[config.mk]
export PLATFORM = ihp-sg13g2
export DESIGN_NAME = pipe_hazard_ctrl_flat
export DESIGN_NICKNAME = d
export VERILOG_FILES = /design/src/rtl/pipe_ctrl_pkg.sv /design/src/rtl/pipe_hazard_ctrl_if.sv /design/src/rtl/pipe_sat_counter.sv /design/src/rtl/pipe_hazard_ctrl.sv /design/src/flat_wrapper.sv
export SDC_FILE = /design/constraint.sdc
export NUM_CORES = 1
export LEC_CHECK = 0
export ABC_CLOCK_PERIOD_IN_PS = 2100
export BUFFER_PORTS_ARGS = -buffer_cell sg13g2_buf_4
export CAP_MARGIN = 40
export CORE_ASPECT_RATIO = 1.25
export CORE_UTILIZATION = 52
export DETAILED_ROUTE_END_ITERATION = 6
export PLACE_DENSITY = 0.88
export SYNTH_ARGS = -nofsm -noshare
export SYNTH_HDL_FRONTEND = slang
export SYNTH_SLANG_ARGS = --single-unit
[constraint.sdc]
create_clock -name clk -period 2.1 [get_ports clk]
set_clock_uncertainty 0.15 [all_clocks]
set_input_delay 0.42 -clock clk [delete_from_list [all_inputs] [get_ports clk]]
set_output_delay 0.42 -clock clk [all_outputs]
set_load 0.005 [all_outputs]
[src/rtl/pipe_ctrl_pkg.sv]
// Shared state encoding and opcode constants for the pipeline hazard controller.
package pipe_ctrl_pkg;

    typedef enum logic [1:0] {
        RUN      = 2'd0,
        MEM_ACC  = 2'd1,
        LOAD_USE = 2'd2,
        FLUSH    = 2'd3
    } ctrl_state_t;

    localparam logic [5:0] OP_LW = 6'b100011;
    localparam logic [5:0] OP_LB = 6'b100000;
    localparam logic [5:0] OP_SW = 6'b101011;
    localparam logic [5:0] OP_SB = 6'b101000;

    function automatic logic is_mem_op(input logic [5:0] op);
        return (op == OP_LW) || (op == OP_LB) || (op == OP_SW) || (op == OP_SB);
    endfunction

    function automatic logic is_load_op(input logic [5:0] op);
        return (op == OP_LW) || (op == OP_LB);
    endfunction

endpackage

[src/rtl/pipe_hazard_ctrl_if.sv]
// Bundle between the pipeline stages (master) and the hazard controller (slave).
interface pipe_hazard_ctrl_if;
    import pipe_ctrl_pkg::*;

    logic        ex_valid;
    logic [5:0]  ex_op;
    logic        ex_taken;
    logic [4:0]  ex_dst;
    logic [4:0]  id_rs;
    logic [4:0]  id_rt;
    logic        id_use_rs;
    logic        id_use_rt;
    logic        mem_ack;
    logic        stall_if;
    logic        stall_id;
    logic        bubble_ex;
    logic        flush_if_id;
    logic        flush_id_ex;
    logic        sram_owner;
    logic        mem_timeout;
    ctrl_state_t ctrl_state;
    logic [31:0] stat_stall;
    logic [31:0] stat_flush;

    modport master (
        output ex_valid, ex_op, ex_taken, ex_dst, id_rs, id_rt, id_use_rs, id_use_rt, mem_ack,
        input  stall_if, stall_id, bubble_ex, flush_if_id, flush_id_ex, sram_owner,
               mem_timeout, ctrl_state, stat_stall, stat_flush
    );

    modport slave (
        input  ex_valid, ex_op, ex_taken, ex_dst, id_rs, id_rt, id_use_rs, id_use_rt, mem_ack,
        output stall_if, stall_id, bubble_ex, flush_if_id, flush_id_ex, sram_owner,
               mem_timeout, ctrl_state, stat_stall, stat_flush
    );

endinterface

[src/rtl/pipe_sat_counter.sv]
// Saturating up-counter with enable and synchronous clear.
module pipe_sat_counter #(
    parameter int DATA_W = 32
) (
    input  logic              clk,
    input  logic              rst,
    input  logic              en,
    output logic [DATA_W-1:0] count
);

    always_ff @(posedge clk) begin
        if (rst)
            count <= '0;
        else if (en && (count != {DATA_W{1'b1}}))
            count <= count + 1'b1;
    end

endmodule

[src/rtl/pipe_hazard_ctrl.sv]
// Stall/flush sequencer for the 5-stage pipeline; also arbitrates the shared SRAM port.
// Optional statistics counters are built when PIPE_CTRL_STATS_EN is defined.
module pipe_hazard_ctrl
    import pipe_ctrl_pkg::*;
#(
    parameter int FLUSH_HOLD      = 1,
    parameter int LOAD_USE_CYCLES = 1,
    parameter int MEM_TIMEOUT     = 255
) (
    input  logic               clk,
    input  logic               rst,
    pipe_hazard_ctrl_if.slave  bus
);

    localparam logic [7:0] FLUSH_HOLD_C = 8'(FLUSH_HOLD);
    localparam logic [7:0] LOAD_USE_C   = 8'(LOAD_USE_CYCLES);

    ctrl_state_t state;
    logic [7:0]  cnt;
    logic [7:0]  tmo;
    logic [7:0]  tmo_next;
    logic        ld_is_load;
    logic [4:0]  ld_dst;
    logic        timeout_flag;

    logic        taken_run;
    logic        mem_run;
    logic        load_hazard;
    logic        stall;
    logic        flush;
    logic        owner;

    assign taken_run = (state == RUN) && bus.ex_valid && bus.ex_taken;
    assign mem_run   = (state == RUN) && bus.ex_valid && !bus.ex_taken && is_mem_op(bus.ex_op);
    assign tmo_next  = (tmo == 8'hFF) ? tmo : tmo + 8'd1;

    // $0 is hardwired, so a load targeting it can never feed a later reader.
    assign load_hazard = ld_is_load && (ld_dst != 5'd0) && (LOAD_USE_CYCLES > 0) &&
                         ((bus.id_use_rs && (bus.id_rs == ld_dst)) ||
                          (bus.id_use_rt && (bus.id_rt == ld_dst)));

    always_ff @(posedge clk) begin
        if (rst) begin
            state        <= RUN;
            cnt          <= '0;
            tmo          <= '0;
            ld_is_load   <= 1'b0;
            ld_dst       <= '0;
            timeout_flag <= 1'b0;
        end else begin
            case (state)
                RUN: begin
                    if (taken_run) begin
                        if (FLUSH_HOLD > 0) begin
                            state <= FLUSH;
                            cnt   <= FLUSH_HOLD_C;
                        end
                    end else if (mem_run) begin
                        state      <= MEM_ACC;
                        tmo        <= '0;
                        ld_is_load <= is_load_op(bus.ex_op);
                        ld_dst     <= bus.ex_dst;
                    end
                end
                MEM_ACC: begin
                    if (bus.mem_ack) begin
                        if (load_hazard) begin
                            state <= LOAD_USE;
                            cnt   <= LOAD_USE_C;
                        end else begin
                            state <= RUN;
                        end
                    end else begin
                        tmo <= tmo_next;
                        if (int'(tmo_next) >= MEM_TIMEOUT)
                            timeout_flag <= 1'b1;
                    end
                end
                LOAD_USE, FLUSH: begin
                    cnt <= cnt - 8'd1;
                    if (cnt <= 8'd1)
                        state <= RUN;
                end
                default: state <= RUN;
            endcase
        end
    end

    always_comb begin
        stall = 1'b0;
        flush = 1'b0;
        owner = 1'b0;
        case (state)
            RUN:      flush = taken_run;
            MEM_ACC:  begin stall = 1'b1; owner = 1'b1; end
            LOAD_USE: stall = 1'b1;
            FLUSH:    flush = 1'b1;
            default:  ;
        endcase
    end

    assign bus.stall_if    = stall;
    assign bus.stall_id    = stall;
    assign bus.bubble_ex   = stall;
    assign bus.flush_if_id = flush;
    assign bus.flush_id_ex = flush;
    assign bus.sram_owner  = owner;
    assign bus.mem_timeout = timeout_flag;
    assign bus.ctrl_state  = state;

`ifdef PIPE_CTRL_STATS_EN
    logic [31:0] stat_stall_cnt;
    logic [31:0] stat_flush_cnt;

    pipe_sat_counter #(.DATA_W(32)) u_stat_stall (
        .clk   (clk),
        .rst   (rst),
        .en    (stall),
        .count (stat_stall_cnt)
    );

    pipe_sat_counter #(.DATA_W(32)) u_stat_flush (
        .clk   (clk),
        .rst   (rst),
        .en    (taken_run),
        .count (stat_flush_cnt)
    );

    assign bus.stat_stall = stat_stall_cnt;
    assign bus.stat_flush = stat_flush_cnt;
`else
    assign bus.stat_stall = '0;
    assign bus.stat_flush = '0;
`endif

endmodule
[src/flat_wrapper.sv]
// flat-port wrapper written by rule: the top's interface ports become plain ports
module pipe_hazard_ctrl_flat import pipe_ctrl_pkg::*;
#(
    parameter int FLUSH_HOLD      = 1,
    parameter int LOAD_USE_CYCLES = 1,
    parameter int MEM_TIMEOUT     = 255
)
  (clk, rst, bus_ex_valid, bus_ex_op, bus_ex_taken, bus_ex_dst, bus_id_rs, bus_id_rt, bus_id_use_rs, bus_id_use_rt, bus_mem_ack, bus_stall_if, bus_stall_id, bus_bubble_ex, bus_flush_if_id, bus_flush_id_ex, bus_sram_owner, bus_mem_timeout, bus_ctrl_state, bus_stat_stall, bus_stat_flush);
  pipe_hazard_ctrl_if bus_i ();
  input  logic clk;
  input  logic rst;
  input wire logic [$bits(bus_i.ex_valid)-1:0] bus_ex_valid;
  input wire logic [$bits(bus_i.ex_op)-1:0] bus_ex_op;
  input wire logic [$bits(bus_i.ex_taken)-1:0] bus_ex_taken;
  input wire logic [$bits(bus_i.ex_dst)-1:0] bus_ex_dst;
  input wire logic [$bits(bus_i.id_rs)-1:0] bus_id_rs;
  input wire logic [$bits(bus_i.id_rt)-1:0] bus_id_rt;
  input wire logic [$bits(bus_i.id_use_rs)-1:0] bus_id_use_rs;
  input wire logic [$bits(bus_i.id_use_rt)-1:0] bus_id_use_rt;
  input wire logic [$bits(bus_i.mem_ack)-1:0] bus_mem_ack;
  output wire logic [$bits(bus_i.stall_if)-1:0] bus_stall_if;
  output wire logic [$bits(bus_i.stall_id)-1:0] bus_stall_id;
  output wire logic [$bits(bus_i.bubble_ex)-1:0] bus_bubble_ex;
  output wire logic [$bits(bus_i.flush_if_id)-1:0] bus_flush_if_id;
  output wire logic [$bits(bus_i.flush_id_ex)-1:0] bus_flush_id_ex;
  output wire logic [$bits(bus_i.sram_owner)-1:0] bus_sram_owner;
  output wire logic [$bits(bus_i.mem_timeout)-1:0] bus_mem_timeout;
  output wire logic [$bits(bus_i.ctrl_state)-1:0] bus_ctrl_state;
  output wire logic [$bits(bus_i.stat_stall)-1:0] bus_stat_stall;
  output wire logic [$bits(bus_i.stat_flush)-1:0] bus_stat_flush;
  assign bus_i.ex_valid = bus_ex_valid;
  assign bus_i.ex_op = bus_ex_op;
  assign bus_i.ex_taken = bus_ex_taken;
  assign bus_i.ex_dst = bus_ex_dst;
  assign bus_i.id_rs = bus_id_rs;
  assign bus_i.id_rt = bus_id_rt;
  assign bus_i.id_use_rs = bus_id_use_rs;
  assign bus_i.id_use_rt = bus_id_use_rt;
  assign bus_i.mem_ack = bus_mem_ack;
  assign bus_stall_if = bus_i.stall_if;
  assign bus_stall_id = bus_i.stall_id;
  assign bus_bubble_ex = bus_i.bubble_ex;
  assign bus_flush_if_id = bus_i.flush_if_id;
  assign bus_flush_id_ex = bus_i.flush_id_ex;
  assign bus_sram_owner = bus_i.sram_owner;
  assign bus_mem_timeout = bus_i.mem_timeout;
  assign bus_ctrl_state = bus_i.ctrl_state;
  assign bus_stat_stall = bus_i.stat_stall;
  assign bus_stat_flush = bus_i.stat_flush;
  pipe_hazard_ctrl #(.FLUSH_HOLD(FLUSH_HOLD), .LOAD_USE_CYCLES(LOAD_USE_CYCLES), .MEM_TIMEOUT(MEM_TIMEOUT)) u_core (.clk(clk), .rst(rst), .bus(bus_i));
endmodule
==> flow_summary_export.csv, run 1 <==
group,metric,value,unit
layout,antenna-diode-count,0,
drt,remaining_drc_errors,0,
sta,timing.final.hold_violations,0,
yosys,synth.avg_cell_area,13.40,sq um
global_routing,grt_use_metal3,0.08997,
global_routing,vias_in_the_first_global_route,1520,
pwr,cellPowerDensity,253.1,nW/um^2
clocking,cts-htree-levels,2,
yosys,synth_most_common_cell,"buf_1",
drt,routed_wire_length_per_instance,21.57,um
hold_path,worst_hold_path_type,"flop to flop",
yosys,yosys.area.top_type,"dfrbpq_1",
clocking,cts-root-buf,"buf_4",
placed_design,detailed_place_hpwl,5.762,mm
sta,fin_crit,1.643,ns
clocking,clk_transition_reported_paths,0.05,ns
yosys,ys.flop_type,"dfrbpq_1",
yosys,synth.ff_latch_count,25,
yosys,post-synth-top-area-fraction,0.3641,
clocking,worstSkewPairLatency,0.20,ns
floorplanning,effective_utilization_at_floorplan,0.5410,
placed_design,post-place-ws,0.3320,ns
drt,postRouteAntennaNets,0,
sta,report.final.slew_viol_count,0,
layout,finalNetCount,342,
global_routing,grt_util_metal2,0.2026,
sta,finalWorstSetupSlack,0.4570,ns
sta,headroom_to_the_max_slew_limit,0.8198,
floorplanning,design.portCount,101,
sta,maxClockFrequency,0.6086,GHz
worst_setup_path,setup.worst_path.end_class,"output pin",
yosys,synth-warning-count,1,
global_routing,grt_use_metal4,0,
global_routing,globalRoute.busiestLayer,"Metal2",
floorplanning,die_height,124.9,um
floorplanning,tap_cells,0,
clocking,post_cts_resized,0,
drt,first_pass_iters,4,
global_routing,pin_count_of_the_biggest_net_entering_global_routing,9,
pwr,vdd_drop_max,0.002388,V
worst_setup_path,worstSetupStartpoint,"u_core.bus.ctrl_state[1]",
layout,layout-area-overhead-vs-synth,21.52,%
worst_setup_path,worstPathRequired,1.53,ns
global_routing,track_usage,0.07031,
worst_setup_path,start_of_the_worst_register_to_register_path,"u_core.bus.ctrl_state[1]",
drt,routed_wirelength,6.793,mm
yosys,post_synth_inst_count,251,
pwr,leakagePower,150.7,nW
layout,finalCoreUtilization,0.6574,
worst_setup_path,crit_arrival,1.07,ns
hold_path,hold_path.startpoint,"u_core.bus.mem_timeout",
layout,layout-drive-gt1-share,0.1651,
layout,fillers,334,
global_routing,antenna_violations_before_repair,0,
clocking,clock_tree.buffer_depth,2,
yosys,mappedNetlistArea,3364,sq um
yosys,synth_area_leaders,"dfrbpq_1 (36%), buf_1 (15%), o21ai_1 (5.9%)",
clocking,tritoncts_num_sinks,25,
worst_setup_path,worst_setup_path_start_kind,"flop",
floorplanning,die_area,13360,sq um
clocking,cts-buffers-inserted,5,
sta,rsz_0062_raised_after_global_routing,"no",
sta,final.hold.worst_slack,0.1488,ns
floorplanning,die_w,106.9,um
yosys,synth.lib_cells_used.distinct,33,
sta,drv_fanout,0,
run_status,outcome,"finished, final reports clean",
sta,tightest_slew,0.4519,ns
layout,fin_area,4088,sq um
worst_setup_path,worstSetupPathType,"flop to output pin",
layout,finalNonFillerCells,315,
clocking,postCtsSetupRepairBufs,0,
drt,num_vias,1449,
floorplanning,fp.coreArea,6218,sq um
yosys,synth_commonest_cells,"buf_1 (70), dfrbpq_1 (25), o21ai_1 (22), nor2b_1 (16), nor2_1 (14)",
flow_run,drv_cap,0,
placed_design,post_dp_cell_area,3999,sq um
drt,detail_route.vias_per_cell,4.600,
worst_setup_path,crit_fanout,8,
global_routing,residual_overflow_from_global_routing,0,
placed_design,place.gp.congestion,0.5360,
global_routing,grt_pass1_wl,10.25,mm
worst_setup_path,regToRegSetupSlack,0.49,ns
drt,detailedRoute.firstIterationViolations,142,
pwr,design_power_total,1.035,mW
clocking,cts_tree,"done",
sta,final.setup.tns,0,ns
placed_design,portBuffers,36,
sta,post-route-period-util,0.7824,
clocking,cts-hold-fix-buffers,0,
placed_design,dpl.cell_count,307,
floorplanning,rows,23,
sta,setup_violations,0,
yosys,synth_seq_area_share,0.3641,
power by group:
group / total (mW) / internal (mW) / switching [mW]
registers: 0.671 / 0.659 / 0.0120
clock network: 0.196 / 0.0923 / 0.103
logic: 0.168 / 0.0830 / 0.0853
final cells by class:
type / instances / area (sq um) / share of cell area
flip-flops and latches: 25 / 1225 / 0.2996
clock buffers: 5 / 72.58 / 0.01775
clock inverters: 3 / 16.33 / 0.003995
tie cells: 89 / 645.9 / 0.1580
multi-input cells: 144 / 1522 / 0.3724
repair buffers: 43 / 573.4 / 0.1403
inverters: 6 / 32.66 / 0.007989
sequential cells by signal, summed over array words and instances, names as in the netlist:
signal / cells
u_core.ld_dst: 5
u_core.bus.mem_timeout: 1
u_core.cnt: 8
u_core.tmo: 8
u_core.bus.ctrl_state: 2
u_core.ld_is_load: 1
per-layer routing:
| layer | wire length [um] | up-vias | share of wire |
|---|---|---|---|
| Metal4 | 83 | 0 | 0.012 |
| Metal2 | 4219 | 612 | 0.62 |
| Metal3 | 2490 | 13 | 0.37 |
| Metal5 | 0 | - | 0 |
| Metal1 | - | 824 | - |
worst paths after layout:
| check | depth (start not counted) | endpoint |
|---|---|---|
| setup reg to reg | 6 | u_core.cnt[0] |
| setup / recovery | 5 | bus_flush_id_ex |
| hold reg to reg | 2 | u_core.bus.mem_timeout |
| hold / removal | 2 | u_core.bus.mem_timeout |
cells in the final DEF, fill, tap and decap left out:
cell and instances:
dfrbpq_1 25, inv_1 9, a221oi_1 1, mux2_2 5
nand4_1 4, and2_1 7, tielo 64, or2_2 1
nand2_1 9, or4_1 1, a22oi_1 2, nor4_2 3
xor2_1 11, a21oi_1 11, mux2_1 1, nand2b_2 1
buf_1 7, tiehi 25, nor2_2 1, nand2b_1 9
xnor2_1 4, a21o_1 2, nor4_1 6, nor2b_1 16
nor2_1 14, nand3b_1 4, o21ai_1 22, buf_4 41
and4_1 2, nand3_1 2, nor3_1 5
worst max-delay path: stages (launching register included):
cell and delay (ns):
dfrbpq_1 0.24, buf_1 0.15, nor2_1 0.13, nor2b_1 0.15
a21o_1 0.11, buf_4 0.10
kinds of logic after synthesis:
kind of cell,share of synthesized area
other cells,0.004315
buf+inv,0.1791
simple gates,0.2454
xor+xnor,0.06473
flops,0.3641
compound gates,0.1073
mux,0.03506
Power figures use the tool's default switching activity.
==> run 2, diff against run 1 <==
--- a/config.mk
+++ b/config.mk
@@ -5,13 +5,13 @@
 export SDC_FILE = /design/constraint.sdc
 export NUM_CORES = 1
 export LEC_CHECK = 0
-export ABC_CLOCK_PERIOD_IN_PS = 2100
+export ABC_CLOCK_PERIOD_IN_PS = 1650
 export BUFFER_PORTS_ARGS = -buffer_cell sg13g2_buf_4
 export CAP_MARGIN = 40
 export CORE_ASPECT_RATIO = 1.25
-export CORE_UTILIZATION = 52
+export CORE_UTILIZATION = 49
 export DETAILED_ROUTE_END_ITERATION = 6
-export PLACE_DENSITY = 0.88
+export PLACE_DENSITY = 0.84
 export SYNTH_ARGS = -nofsm -noshare
 export SYNTH_HDL_FRONTEND = slang
 export SYNTH_SLANG_ARGS = --single-unit
==> constraint.sdc (replaced) <==
create_clock -name clk -period 1.65 [get_ports clk]
set_clock_uncertainty 0.15 [all_clocks]
set_input_delay 0.33 -clock clk [delete_from_list [all_inputs] [get_ports clk]]
set_output_delay 0.33 -clock clk [all_outputs]
set_load 0.005 [all_outputs]
==> run 2 against run 1 <==
Via count grew 2.4%. Global-route usage shrank 0.46 points. Die area grew 4.2%. Non-clock buffer count grew 2. Combinational power grew 27%. Sequential share of layout area shrank 0.12 points. Critical path type is now flop to flop. Critical endpoint is now u_core.ld_dst[1]. Largest power group unchanged.
==> flow_summary_export.csv, run 2 (synthesis gave the netlist of run 1 again) <==
group,metric,value,unit
floorplanning,design.portCount,101,
clocking,postCtsSetupRepairBufs,0,
clocking,cts-root-buf,"buf_4",
run_status,outcome,"finished, final reports clean",
layout,antenna-diode-count,0,
sta,final.hold.worst_slack,0.1298,ns
sta,setup_violations,0,
clocking,post_cts_resized,0,
floorplanning,rows,24,
sta,post-route-period-util,0.8938,
sta,fin_crit,1.475,ns
clocking,worstSkewPairLatency,0.20,ns
sta,timing.final.hold_violations,0,
worst_setup_path,setup.worst_path.end_class,"flop",
drt,num_vias,1484,
pwr,power_frac_seq,0.647,
layout,layout_commonest_cell,"tielo",
floorplanning,effective_utilization_at_floorplan,0.5049,
drt,detailedRoute.firstIterationViolations,69,
pwr,netSwitchingPower,255.1,uW
pwr,vdd_drop_max,0.002913,V
floorplanning,die_height,127.6,um
drt,detail_route.vias_per_cell,4.681,
floorplanning,tap_cells,0,
flow_run,drv_cap,0,
drt,remaining_drc_errors,0,
clocking,clock_tree.buffer_depth,2,
pwr,cellPowerDensity,321.5,nW/um^2
global_routing,track_usage,0.06566,
drt,first_pass_iters,4,
sta,drv_fanout,0,
clocking,cts-hold-fix-buffers,0,
worst_setup_path,crit_fanout,8,
worst_setup_path,crit_arrival,1.39,ns
layout,finalCoreUtilization,0.6160,
pwr,comb_power_share,0.162,
drt,routed_wire_length_per_instance,20.65,um
worst_setup_path,regToRegSetupSlack,0.18,ns
pwr,power.clock.fraction,0.190,
global_routing,pin_count_of_the_biggest_net_entering_global_routing,9,
clocking,cts-htree-levels,2,
global_routing,residual_overflow_from_global_routing,0,
pwr,internal_power,1.064,mW
sta,report.final.slew_viol_count,0,
layout,layout-drive-gt1-share,0.1672,
placed_design,place.gp.congestion,0.5429,
global_routing,globalRoute.busiestLayer,"Metal2",
clocking,tritoncts_num_sinks,25,
clocking,cts_tree,"done",
floorplanning,die_area,13930,sq um
clocking,clk_transition_reported_paths,0.05,ns
global_routing,grt_pass1_wl,10.02,mm
hold_path,worst_hold_path_type,"input port to flop",
layout,mostFrequentLayoutCells,"tielo (64), buf_4 (41), dfrbpq_1 (25), tiehi (25), o21ai_1 (22)",
layout,layout_top_registers,"u_core.cnt: 8 flops, u_core.tmo: 8 flops, u_core.ld_dst: 5 flops",
sta,headroom_to_the_max_slew_limit,0.8913,
placed_design,detailed_place_hpwl,5.629,mm
layout,finalNonFillerCells,317,
layout,finalNetCount,344,
floorplanning,die_w,109.1,um
pwr,leakagePower,180.3,nW
global_routing,grt_use_metal4,0,
worst_setup_path,worstPathRequired,1.57,ns
sta,final.setup.tns,0,ns
pwr,power_switching_share,0.1934,
drt,routed_wirelength,6.546,mm
placed_design,portBuffers,36,
global_routing,antenna_violations_before_repair,0,
sta,rsz_0062_raised_after_global_routing,"no",
sta,tightest_slew,0.2726,ns
global_routing,grt_use_metal3,0.08505,
sta,maxClockFrequency,0.6780,GHz
floorplanning,fp.coreArea,6662,sq um
global_routing,vias_in_the_first_global_route,1492,
clocking,cts-buffers-inserted,5,
global_routing,grt_util_metal2,0.1948,
placed_design,dpl.cell_count,309,
layout,fillers,355,
layout,layout-area-overhead-vs-synth,22.01,%
drt,postRouteAntennaNets,0,
worst_setup_path,worstSetupPathType,"flop to flop",
worst_setup_path,worst_setup_path_start_kind,"flop",
-- run 2: cell types whose count changed in the layout (fill, tap and decap cells not counted), sizes merged --
cell  change
buf       +2
-- run 2: power by group through the flow --
stage / logic [mW] / clock network, mW / registers [mW]
after global placement: 0.202 / 0 / 0.865
after global routing: 0.239 / 0.289 / 0.854
after detailed placement: 0.206 / 0 / 0.865
final: 0.214 / 0.251 / 0.854
after floorplan: 0.158 / 0 / 0.862
after CTS: 0.207 / 0.262 / 0.853
-- run 2: stage by stage --
stage / total power, mW / area [sq um] / setup slack [ns]
after global routing: 1.381 / 4104 / 0.05183
after global placement: 1.067 / 4015 / 0.1829
after floorplan: 1.020 / 3995 / 0.3458
after CTS: 1.323 / 4104 / 0.1828
after detailed placement: 1.071 / 4015 / 0.1121
final: 1.319 / 4104 / 0.1751
-- run 2: path summary, 6_finish.rpt --
path                            startpoint  cells past startpoint                        to
hold / removal                         rst                      2  u_core.bus.ctrl_state[0]
hold reg to reg     u_core.bus.mem_timeout                      2    u_core.bus.mem_timeout
setup / recovery  u_core.bus.ctrl_state[0]                      5          u_core.ld_dst[1]
setup reg to reg  u_core.bus.ctrl_state[0]                      5          u_core.ld_dst[1]
-- run 2: cell type report --
| cell class | instances | area (sq um) | area share |
|---|---|---|---|
| multi-input combinational | 144 | 1522 | 0.3709 |
| sequential | 25 | 1225 | 0.2984 |
| tie | 89 | 645.9 | 0.1574 |
| timing repair buffer | 45 | 589.7 | 0.1437 |
| clock buffer | 5 | 72.58 | 0.01768 |
| inverter | 6 | 32.66 | 0.007958 |
| clock inverter | 3 | 16.33 | 0.003979 |
-- run 2: worst max-delay path, cell delays in order, from the launching register on --
cell and delay, ns:
dfrbpq_1 0.27, nor4_2 0.17, nand4_1 0.25, buf_1 0.23
mux2_2 0.19, nor2b_1 0.11
-- run 2: per-layer routing --
layer	wire length (um)	share of wire
Metal5	0	0
Metal2	4019	0.61
Metal4	184	0.028
Metal3	2342	0.36
